**src/rtl/mem_access_ctrl.sv**
```systemverilog
// Request-side controller for the 16x8 data memory. CPU load/store requests are buffered
// in an in-order FIFO and then driven onto the memory strobes. Each load returns one response.
module mem_access_ctrl #(
  parameter int ADDR_W     = 4,
  parameter int DATA_W     = 8,
  parameter int FIFO_DEPTH = 4,
  parameter int RD_LAT     = 1
) (
  input  logic              clk,
  input  logic              rst_n,
  input  logic              req_valid,
  output logic              req_ready,
  input  logic              req_we,
  input  logic [ADDR_W-1:0] req_addr,
  input  logic [DATA_W-1:0] req_wdata,
  output logic              rsp_valid,
  input  logic              rsp_ready,
  output logic [DATA_W-1:0] rsp_rdata,
  output logic [ADDR_W-1:0] rsp_addr,
  output logic              mem_w,
  output logic              mem_r,
  output logic [ADDR_W-1:0] mem_address,
  output logic [DATA_W-1:0] mem_dataIn,
  input  logic [DATA_W-1:0] mem_dataOut,
  output logic              busy
);

  localparam int PTR_W = $clog2(FIFO_DEPTH);
  localparam int CNT_W = PTR_W + 1;
  localparam int LAT_W = (RD_LAT > 1) ? $clog2(RD_LAT) : 1;
  localparam logic [CNT_W-1:0] FULL_CNT = CNT_W'(FIFO_DEPTH);
  localparam logic [LAT_W-1:0] LAT_LAST = LAT_W'(RD_LAT - 1);

  typedef enum logic [1:0] {IDLE, WRITE, READ, RESP} state_t;

  state_t state_q, state_d;

  logic              fifo_we    [FIFO_DEPTH];
  logic [ADDR_W-1:0] fifo_addr  [FIFO_DEPTH];
  logic [DATA_W-1:0] fifo_wdata [FIFO_DEPTH];
  logic [PTR_W-1:0]  wr_ptr, rd_ptr;
  logic [CNT_W-1:0]  count;
  logic              push, pop;

  logic [LAT_W-1:0]  lat_q, lat_d;
  logic              mem_w_d, mem_r_d;
  logic [ADDR_W-1:0] mem_address_d;
  logic [DATA_W-1:0] mem_dataIn_d;
  logic              rsp_valid_d;
  logic [DATA_W-1:0] rsp_rdata_d;
  logic [ADDR_W-1:0] rsp_addr_d;

  // A full FIFO refuses a push even when the head is popped in the same cycle.
  assign req_ready = (count != FULL_CNT);
  assign push      = req_valid & req_ready;
  assign pop       = (state_q == IDLE) && (count != '0);
  assign busy      = (count != '0) | (state_q != IDLE);

  always_ff @(posedge clk) begin
    if (push) begin
      fifo_we[wr_ptr]    <= req_we;
      fifo_addr[wr_ptr]  <= req_addr;
      fifo_wdata[wr_ptr] <= req_wdata;
    end
  end

  always_ff @(posedge clk or negedge rst_n) begin
    if (!rst_n) begin
      wr_ptr <= '0;
      rd_ptr <= '0;
      count  <= '0;
    end else begin
      if (push) wr_ptr <= wr_ptr + PTR_W'(1);
      if (pop)  rd_ptr <= rd_ptr + PTR_W'(1);
      case ({push, pop})
        2'b10:   count <= count + CNT_W'(1);
        2'b01:   count <= count - CNT_W'(1);
        default: count <= count;
      endcase
    end
  end

  always_comb begin
    state_d       = state_q;
    lat_d         = lat_q;
    mem_w_d       = 1'b0;
    mem_r_d       = 1'b0;
    mem_address_d = mem_address;
    mem_dataIn_d  = mem_dataIn;
    rsp_valid_d   = rsp_valid;
    rsp_rdata_d   = rsp_rdata;
    rsp_addr_d    = rsp_addr;
    case (state_q)
      IDLE: begin
        if (pop) begin
          mem_address_d = fifo_addr[rd_ptr];
          mem_dataIn_d  = fifo_wdata[rd_ptr];
          lat_d         = '0;
          if (fifo_we[rd_ptr]) begin
            state_d = WRITE;
            mem_w_d = 1'b1;
          end else begin
            state_d = READ;
            mem_r_d = 1'b1;
          end
        end
      end
      WRITE: state_d = IDLE;
      READ: begin
        // Read data is sampled on the edge that ends the last strobe cycle.
        if (lat_q == LAT_LAST) begin
          rsp_rdata_d = mem_dataOut;
          rsp_addr_d  = mem_address;
          rsp_valid_d = 1'b1;
          state_d     = RESP;
        end else begin
          lat_d   = lat_q + LAT_W'(1);
          mem_r_d = 1'b1;
        end
      end
      RESP: begin
        if (rsp_ready) begin
          rsp_valid_d = 1'b0;
          state_d     = IDLE;
        end
      end
      default: state_d = IDLE;
    endcase
  end

  always_ff @(posedge clk or negedge rst_n) begin
    if (!rst_n) begin
      state_q     <= IDLE;
      lat_q       <= '0;
      mem_w       <= 1'b0;
      mem_r       <= 1'b0;
      mem_address <= '0;
      mem_dataIn  <= '0;
      rsp_valid   <= 1'b0;
      rsp_rdata   <= '0;
      rsp_addr    <= '0;
    end else begin
      state_q     <= state_d;
      lat_q       <= lat_d;
      mem_w       <= mem_w_d;
      mem_r       <= mem_r_d;
      mem_address <= mem_address_d;
      mem_dataIn  <= mem_dataIn_d;
      rsp_valid   <= rsp_valid_d;
      rsp_rdata   <= rsp_rdata_d;
      rsp_addr    <= rsp_addr_d;
    end
  end

endmodule

```
**config.mk**
```make
export PLATFORM = ihp-sg13g2
export DESIGN_NAME = mem_access_ctrl
export DESIGN_NICKNAME = d
export VERILOG_FILES = /design/src/rtl/mem_access_ctrl.sv
export SDC_FILE = /design/constraint.sdc
export NUM_CORES = 1
export LEC_CHECK = 0
export BUFFER_PORTS_ARGS = -buffer_cell sg13g2_buf_2
export CAP_MARGIN = 30
export CORE_MARGIN = 30
export CORE_UTILIZATION = 59
export DETAILED_ROUTE_END_ITERATION = 10
export PLACE_DENSITY = 0.88
export SETUP_SLACK_MARGIN = 0.3
export SLEW_MARGIN = 10
export SYNTH_ARGS = -nofsm -noshare
export SYNTH_HDL_FRONTEND = slang
export SYNTH_SLANG_ARGS = --single-unit
```
**constraint.sdc**
```tcl
create_clock -name clk -period 3 [get_ports clk]
set_input_delay 0.15 -clock clk [delete_from_list [all_inputs] [get_ports clk]]
set_output_delay 0.15 -clock clk [all_outputs]
set_load 0.1 [all_outputs]
```
==> results of run 1 <==
[cells in the mapped netlist, drive strengths merged, types with 2 or more instances]
cell     n
mux2    77
nor3     2
inv      3
nand2b   3
xnor2    3
buf     14
o21ai    2
mux4    13
nand2    6
a21o     2
nor2     5
xor2     2
a21oi    6
dfrbpq  88
nor2b    5
[metrics by stage]
step	worst slack [ns]	total power, W	util (%)	area, µm²	hold slack, ns
after floorplan	1.48	0.00422	-	7300	0.247
after global placement	1.55	0.00447	66.9	7640	0.293
after detailed placement	1.51	0.00454	66.9	7640	0.298
after CTS	1.48	0.00525	71.1	8130	0.000832
after global routing	1.40	0.00543	71.7	8190	-0.00103
final	1.48	0.00523	71.7	8190	0.0138
[cells in the final DEF (no fill, tap or decap), types with 4 or more instances in the layout]
master / n
mux2_1: 73
nor2_1: 5
buf_2: 53
a21oi_1: 5
nand2_1: 5
tiehi: 52
dlygate4sd3_1: 7
nor2b_1: 4
dfrbpq_1: 88
mux4_1: 13
inv_1: 11
buf_1: 16
mux2_2: 4
buf_8: 16
[critical path: cells and delay by family (launching register included)]
kind	cells	cell delay, ns
and+or+nand+nor	3	0.66
buffers and inverters	1	0.30
DFF	1	0.26
muxes	1	0.18
[registers in the layout, summed over array words and instances (netlist names)]
register,count
fifo_wdata,32
fifo_addr,16
mem_dataIn,8
rsp_rdata,8
fifo_we,4
mem_address,4
rsp_addr,4
count,3
rd_ptr,2
state_q,2
wr_ptr,2
mem_r,1
mem_w,1
rsp_valid,1
[final cells by class]
type / count / area, µm² / share of cell area, %
Sequential cell: 88 / 4310 / 52.6
Clock buffer: 17 / 392 / 4.78
Tie cell: 52 / 377 / 4.61
Inverter: 3 / 16.3 / 0.199
Clock inverter: 8 / 43.5 / 0.532
Timing Repair Buffer: 76 / 711 / 8.68
Multi-Input combinational cell: 133 / 2340 / 28.6
[report_power, final]
group / total, W / switching [W] / internal (W)
Clock: 0.000707 / 0.000297 / 0.000410
Sequential: 0.00268 / 0.000261 / 0.00241
Combinational: 0.00184 / 0.00104 / 0.000804
[what timing repair did]
item	CTS	global route
hold endpoints to repair	3	4
hold buffers	3	4
gates resized for setup	0	0
[layer usage]
metal | GRT usage, % | share of wire, % | up-vias
Metal1 | - | - | 1167
Metal2 | 13.9 | 56 | 1027
Metal3 | 8.75 | 43 | 33
Metal4 | 0 | 0.85 | 8
Metal5 | 0 | 0.38 | -
[logic make-up (layout without fill, tap and decap cells)]
family                 count (synthesis)  count (layout)  synth area share [%]
multiplexers                          90              90                  27.4
flip-flops                            88              88                  62.2
AND/OR/NAND/NOR                       27              27                  3.66
buffers and inverters                 17             104                  3.95
AO/OA/AOI/OAI                         11              11                  1.65
XOR/XNOR                               5               5                  1.05
other                                  1              52                 0.105
[worst paths after layout]
kind | endpoint | cells after the start
setup / recovery | fifo_wdata[2][4]$_DFFE_PP_ | 5
hold / removal | rsp_rdata[2]$_DFFE_PN0P_ | 2
setup reg to reg | fifo_wdata[2][4]$_DFFE_PP_ | 5
hold reg to reg | wr_ptr[0]$_DFFE_PN0P_ | 1
max in group asynchronous | rsp_rdata[5]$_DFFE_PN0P_ | 5
min in group asynchronous | count[2]$_DFFE_PN0P_ | 2
==> impl_metrics.tcl, run 1 <==
set metrics [dict create \
    slowest_stage "nand4_1" \
    hp-start "mem_dataOut[2]" \
    slowest_delay_ns 0.51 \
    synth_top_area_share_pct 62.2 \
    cts_max_path_buffers 2 \
    wl_mm 11.6 \
    reg2reg_slack_ns 1.48 \
    total_leakage_power_nw 268 \
    slew_headroom_pct 76.2 \
    rsz0062_at_grt "no" \
    clk_latency_ns 0.34 \
    grt_max_degree 17 \
    io_pins 54 \
    dp_hpwl_mm 8.55 \
    violations "max-fanout violations" \
    avgSynthCellArea_um2 29.0 \
    gr-total-overflow 0 \
    dp.cells 345 \
    start_util_pct 60.7 \
    avgViaCountPerCell 5.93 \
    drive_above_1_share_pct 21.0 \
    powerDensity_nw_per_um2 638 \
    hold_viol 0 \
    critPathCaptureType "flop" \
    die_w_um 168 \
    drt_pass1_iterations 4 \
    tightest_slew_ns 0.598 \
    rows 28 \
    ys_ff_latch 88 \
    antenna_cells 0 \
    syn_area_um2 6930 \
    ant_nets 0 \
    synthToLayoutAreaGrowth_pct 18.2 \
    yosys.area.top_type "dfrbpq_1" \
    drt-metal2-wl_mm 6.50 \
    criticalPathCategory "reg -> reg" \
    synth_cell_types 32 \
    nWellTaps 0 \
    drv_cap 0 \
    tns_ns 0 \
    synth_seq_area_share_pct 62.2 \
    grt_pass1_wl_mm 17.3 \
    clock_sinks 88 \
    num_vias 2235 \
    routed-wl-metal4_um 98 \
    drc 0 \
    dieArea_um2 28400 \
    path_cells "nor2_1 -> nand2_1 -> nand4_1 -> buf_1 -> mux2_1" \
    wl_per_cell_um 30.7 \
    grt_pass1_vias 2430 \
    layout.nets 396 \
    status "complete, but fails checks" \
    clockRootBuffer "buf_4" \
    fin_crit_ns 1.52 \
    tritoncts "done" \
    setup_viol 0 \
    cp_max_fo 8 \
    crit_arrival_ns 1.73 \
    cts_made_buffers 17 \
    slew_viol_final 0 \
    io_buffers 53 \
    period_share_pct 50.6 \
    clkTransAtPathRegs_ns 0.04 \
    synthFlopType "dfrbpq_1" \
    synthTopCellsByArea "dfrbpq_1 62%, mux2_1 19%, mux4_1 7.1%" \
    core_um2 11400 \
    cts_setup_buffers 0 \
    ir_drop_mv 7.75 \
    antenna_found_initial 0 \
    netlist_instances 239 \
    drv_fanout 1 \
    drtIter0Drc 114 \
    fmax_mhz 659 \
    yosysWarnings 1 \
    grt_util_all_layers_pct 5.52 \
    startpoint "count[1]$_DFFE_PN0P_" \
    hold_path.class "in -> reg" \
    clock_skew_ns 0.00727 \
    critPathRequiredTime_ns 3.21 \
    cts_max_level 4 \
    fillers 447 \
    reg2reg_from "count[1]$_DFFE_PN0P_" \
    routabilityCongestion 0.530 \
    chipHeight_um 168 \
    instances_no_fill 377 \
    wl_metal3_mm 4.94 \
    start_kind "flop" \
]
Note: power is estimated with default switching activity, not from simulation.
==> run 2: changes to the inputs <==
CORE_UTILIZATION = 57   (was 59)
PLACE_DENSITY = 0.86   (was 0.88)
clock period = 1.5 ns   (was 3 ns; I/O delays follow)
==> impl_metrics.tcl, run 2 (synthesis gave the netlist of run 1 again) <==
set metrics [dict create \
    rsz0062_at_grt "yes" \
    core_um2 12000 \
    nWellTaps 0 \
    synthToLayoutAreaGrowth_pct 24.5 \
    layout.nets 425 \
    rows 29 \
    wl_mm 11.3 \
    cts_max_path_buffers 2 \
    hold_path.class "in -> reg" \
    final_cell_mix "88 x dfrbpq_1, 73 x mux2_1, 59 x buf_2, 52 x tiehi, 24 x dlygate4sd3_1" \
    top_regs "fifo_wdata x32, fifo_addr x16" \
    period_share_pct 78.0 \
    fin_crit_ns 1.17 \
    grt_max_degree 17 \
    avgViaCountPerCell 5.58 \
    clock_skew_ns 0.00620 \
    slew_headroom_pct 89.4 \
    grt_pass1_wl_mm 17.6 \
    io_pins 54 \
    fin_area_um2 8630 \
    setup_viol 0 \
    regMostFlops "fifo_wdata" \
    criticalPathCategory "reg -> reg" \
    tritoncts "done" \
    start_util_pct 57.5 \
    tightest_slew_ns 0.266 \
    grt_util_all_layers_pct 5.59 \
    clk_latency_ns 0.34 \
    clock_sinks 88 \
    hold_viol 0 \
    drtIter0Drc 106 \
    setup_ws_ns 0.330 \
    fmax_mhz 855 \
    dp_hpwl_mm 8.54 \
    p_total_w 0.0105 \
    critPathRequiredTime_ns 1.72 \
    dieArea_um2 29000 \
    crit_arrival_ns 1.39 \
    violations "max-fanout violations" \
    total_leakage_power_nw 289 \
    ant_nets 0 \
    post-place-ws_ns 0.225 \
    num_vias 2267 \
    cts_made_buffers 17 \
    ir_drop_mv 16.1 \
    status "complete, but fails checks" \
    clockRootBuffer "buf_4" \
    final_common_cell "dfrbpq_1" \
    cts_max_level 4 \
    antenna_cells 0 \
    wl_per_cell_um 27.9 \
    gr-total-overflow 0 \
    drt_pass1_iterations 4 \
    grt_pass1_vias 2533 \
    drc 0 \
    start_kind "flop" \
    drv_cap 0 \
    place_area_um2 7730 \
    drive_above_1_share_pct 23.2 \
    io_buffers 53 \
    tns_ns 0 \
    cp_max_fo 8 \
    powerDensity_nw_per_um2 1220 \
    antenna_found_initial 0 \
    slew_viol_final 0 \
    critPathCaptureType "flop" \
    chipHeight_um 170 \
    clkTransAtPathRegs_ns 0.03 \
    die_w_um 170 \
    drv_fanout 1 \
    routabilityCongestion 0.508 \
    largest_reg_flops 32 \
]
## run 2: where the power goes
part	switching [W]	internal (W)
registers	0.000504	0.00483
clock network	0.000573	0.000820
logic	0.00211	0.00171
## run 2: critical path, stage by stage (launching register included)
cell and delay (ns):
dfrbpq_1 0.25, or2_1 0.14, o21ai_1 0.15, or3_2 0.20
buf_2 0.12, mux2_2 0.18
## run 2: timing repair
action | 4_1_cts | 5_1_grt
hold buffers | 23 | 1
gates resized for setup | 2 | 3
endpoints found under the hold margin | 65 | 2
setup endpoints to repair | 18 | 22
setup buffers | 1 | 7
pin swaps | 0 | 1
## run 2: layout make-up
cell class	count	area, µm²
sequential	88	4310
fill	463	3420
multi-input combinational	133	2360
timing repair buffer	105	1130
clock buffer	17	392
tie	52	377
clock inverter	8	43.5
inverter	3	16.3
## run 2: worst paths after layout
check / from / to / slack, ns / cells after the start
worst max-delay path: count[1]$_DFFE_PN0P_ / fifo_wdata[0][2]$_DFFE_PP_ / 0.33 / 5
worst min-delay path: mem_dataOut[6] / rsp_rdata[6]$_DFFE_PN0P_ / 0.29 / 3
worst max register to register: count[1]$_DFFE_PN0P_ / fifo_wdata[0][2]$_DFFE_PP_ / 0.33 / 5
worst min register to register: rsp_valid$_DFFE_PN0P_ / rsp_valid$_DFFE_PN0P_ / 0.32 / 1
max in group asynchronous: rst_n / mem_dataIn[4]$_DFFE_PN0P_ / 0.83 / 3
min in group asynchronous: rst_n / state_q[1]$_DFFE_PN0P_ / 0.34 / 2
## run 2: metrics by stage
stage / hold WS [ns] / std cells / utilization (%)
after floorplan: 0.172 / 290 / -
after global placement: 0.266 / 349 / 64.1
after detailed placement: 0.266 / 349 / 64.1
after CTS: 0.00338 / 398 / 71.0
after global routing: 0.264 / 406 / 71.6
final: 0.294 / 406 / 71.6
## run 2: metal layers
layer / vias up / GRT usage (%) / wire [µm]
Metal5: - / 0 / 0
Metal4: 0 / 0 / 127
Metal3: 24 / 8.74 / 4910
Metal2: 1014 / 14.2 / 6290
Metal1: 1229 / - / -
==> run 3: changes to the inputs <==
ABC_AREA = 1   (was not set)
PLACE_DENSITY = 0.85   (was 0.86)
clock period = 1.2 ns   (was 1.5 ns; I/O delays follow)
==> impl_metrics.tcl, run 3 <==
set metrics [dict create \
    clock_sinks 88 \
    cts_made_buffers 17 \
    place_area_um2 8110 \
    fin_area_um2 10200 \
    dp_hpwl_mm 10.3 \
    path_cells "nor2_2 -> buf_1 -> a21oi_2 -> buf_1 -> nand3_1 -> buf_8 -> buf_16 -> o21ai_1" \
    grt_util_all_layers_pct 8.13 \
    p_total_w 0.0150 \
    min_path_cells 7 \
    netlist_instances 418 \
    setup_viol 1 \
    synth_seq_area_share_pct 59.6 \
    chipHeight_um 173 \
    clock_skew_ns 0.00770 \
    drv_fanout 1 \
    final_common_cell "o21ai_1" \
    powerDensity_nw_per_um2 1470 \
    core_um2 12300 \
    rsz0062_at_grt "yes" \
    total_leakage_power_nw 248 \
    synth_cell_types 22 \
    avgSynthCellArea_um2 17.3 \
    r2r_end "fifo_wdata[0][7]$_DFFE_PP_" \
    grt_pass1_wl_mm 26.6 \
    antenna_found_initial 0 \
    synth_top_area_share_pct 59.6 \
    yosysMostFrequentCell "o21ai_1" \
    ant_nets 0 \
    hold_viol 0 \
    gr-total-overflow 0 \
    crit_family "buffers and inverters" \
    num_vias 4319 \
    reg2regPathDepth 8 \
    layout.nets 650 \
    avgViaCountPerCell 6.77 \
    cts_max_level 4 \
    reg2reg_slack_ns -0.003 \
    regMostFlops "fifo_wdata" \
    slew_headroom_pct 89.6 \
    pwr-share-seq_pct 43.8 \
    synthFlopType "dfrbpq_1" \
    period_share_pct 100 \
    criticalPathCategory "reg -> reg" \
    wl_mm 22.5 \
    p_sw_share_pct 38.2 \
    syn_area_um2 7230 \
    grt_pass1_vias 3783 \
    final_cell_mix "110 x o21ai_1, 84 x dfrbpq_1, 62 x buf_2, 53 x inv_1, 52 x tiehi" \
    clkTransAtPathRegs_ns 0.04 \
    start_kind "flop" \
    fin_crit_ns 1.20 \
    clkPwrFrac_pct 13.0 \
    whs_ns 0.238 \
    cp_max_fo 6 \
    ir_drop_mv 28.7 \
    cp.buffers_inverters 4 \
    fmax_mhz 831 \
    status "complete, but fails checks" \
    cpMostUsedCell "buf_1" \
    violations "max-fanout violations, negative setup slack" \
    clockRootBuffer "buf_4" \
    setup_ws_ns -0.00313 \
    antenna_cells 0 \
    dieArea_um2 29800 \
    io_pins 54 \
    io_buffers 53 \
    hp-start "req_valid" \
    critPathCaptureType "flop" \
    critPathRequiredTime_ns 1.40 \
    grt_max_degree 17 \
    routabilityCongestion 0.558 \
    slowest_delay_ns 0.20 \
    drc 0 \
    slowest_stage "dfrbpq_2" \
    ys_ff_latch 88 \
    drt_pass1_iterations 5 \
    clk_latency_ns 0.35 \
    hold_path.class "in -> reg" \
    crit_arrival_ns 1.40 \
    synthToLayoutAreaGrowth_pct 41.5 \
    die_w_um 173 \
    tightest_slew_ns 0.261 \
    pwr-share-comb_pct 43.3 \
    synthTopCellsByArea "dfrbpq_1 60%, o21ai_1 14%, nand2_1 7.4%" \
    largest_reg_flops 32 \
    yosysWarnings 1 \
    rows 29 \
    wl_per_cell_um 35.3 \
    drv_cap 0 \
    holdPathEnd "fifo_we[3]$_DFFE_PP_" \
    synthTopCellsByCount "110 x o21ai_1, 88 x dfrbpq_1, 74 x nand2_1, 50 x inv_1, 20 x a21oi_1" \
    top_regs "fifo_wdata x32, fifo_addr x16" \
    reg2reg_from "count[1]$_DFFE_PN0P_" \
    slew_viol_final 0 \
    yosys.area.top_type "dfrbpq_1" \
    drtIter0Drc 428 \
    power.switching_w 0.00574 \
    drive_above_1_share_pct 28.5 \
    cts_max_path_buffers 2 \
    start_util_pct 58.7 \
    internal-power_w 0.00929 \
    nWellTaps 0 \
    tritoncts "done" \
]
[run 3: cell count changes in the layout (fill, tap and decap cells not counted), moves of 5 or more]
cell,change
o21ai_1,+108
inv_1,+42
nand3_1,+5
a21oi_1,+14
buf_1,+25
nand2_1,+31
buf_16,+11
nand2_2,+47
nor2_1,+13
mux2_1,-65
mux4_1,-13
buf_8,+22
[run 3: cells by family after synthesis]
kind of cell | count (synthesis) | synth area share [%]
AO/OA/AOI/OAI | 133 | 16.9
AND/OR/NAND/NOR | 110 | 11.8
flip-flops | 88 | 59.6
buffers and inverters | 74 | 8.76
multiplexers | 8 | 2.01
XOR/XNOR | 4 | 0.803
other | 1 | 0.100
[run 3: final cells by class]
class | instances | area [µm²]
flip-flops and latches | 88 | 4320
multi-input cells | 255 | 2430
repair buffers | 160 | 2320
fillers | 327 | 2080
clock buffers | 24 | 443
tie cells | 52 | 377
inverters | 51 | 296
clock inverters | 8 | 43.5
[run 3: what timing repair did]
action,CTS,global route
hold buffers,24,0
pin swaps,9,7
gates resized for setup,91,51
setup buffers,22,16
endpoints found under the setup margin,71,85
endpoints found under the hold margin,61,0
[run 3: worst max-delay path by stage]
| stage | cells after the start | end | slack (ns) | startpoint |
|---|---|---|---|---|
| floorplan | 7 | count[2]$_DFFE_PN0P_ | 0.12 | count[1]$_DFFE_PN0P_ |
| global placement | 7 | fifo_wdata[1][1]$_DFFE_PP_ | 0.18 | count[1]$_DFFE_PN0P_ |
| detailed placement | 7 | fifo_wdata[1][0]$_DFFE_PP_ | 0.13 | count[1]$_DFFE_PN0P_ |
| CTS | 6 | busy | 0.12 | count[0]$_DFFE_PN0P_ |
| global route | 8 | fifo_wdata[0][0]$_DFFE_PP_ | -0.06 | count[1]$_DFFE_PN0P_ |
| finish | 8 | fifo_wdata[0][7]$_DFFE_PP_ | -0.003 | count[1]$_DFFE_PN0P_ |
[run 3: power by group through the flow]
stage          Combinational (W)  Sequential (W)  Clock (W)
6_report                 0.00650         0.00658    0.00195
5_1_grt                  0.00678         0.00663    0.00205
4_1_cts                  0.00524         0.00639    0.00188
3_5_place_dp             0.00441         0.00640          0
3_3_place_gp             0.00428         0.00635          0
2_1_floorplan            0.00220         0.00758          0
[run 3: worst min-delay path, delay by kind of cell]
family,cells,cell delay [ns]
AND/OR/NAND/NOR,1,0.07
buffers and inverters,4,0.30
AO/OA/AOI/OAI,2,0.10
[run 3: metal layers]
metal,wire (µm),up-vias,GRT usage (%)
Metal1,-,1810,-
Metal2,10700,2114,21.2
Metal3,8910,376,11.9
Metal4,2770,19,0.430
Metal5,191,-,0
[run 3: through the flow]
stage / instances / TNS (ns) / setup WS [ns] / utilization, %
floorplan: 469 / 0 / 0.125 / -
finish: 638 / -0.00313 / -0.00313 / 83.1
CTS: 622 / 0 / 0.116 / 79.0
global placement: 544 / 0 / 0.180 / 65.9
global route: 638 / -0.536 / -0.0600 / 83.1
detailed placement: 544 / 0 / 0.127 / 65.9
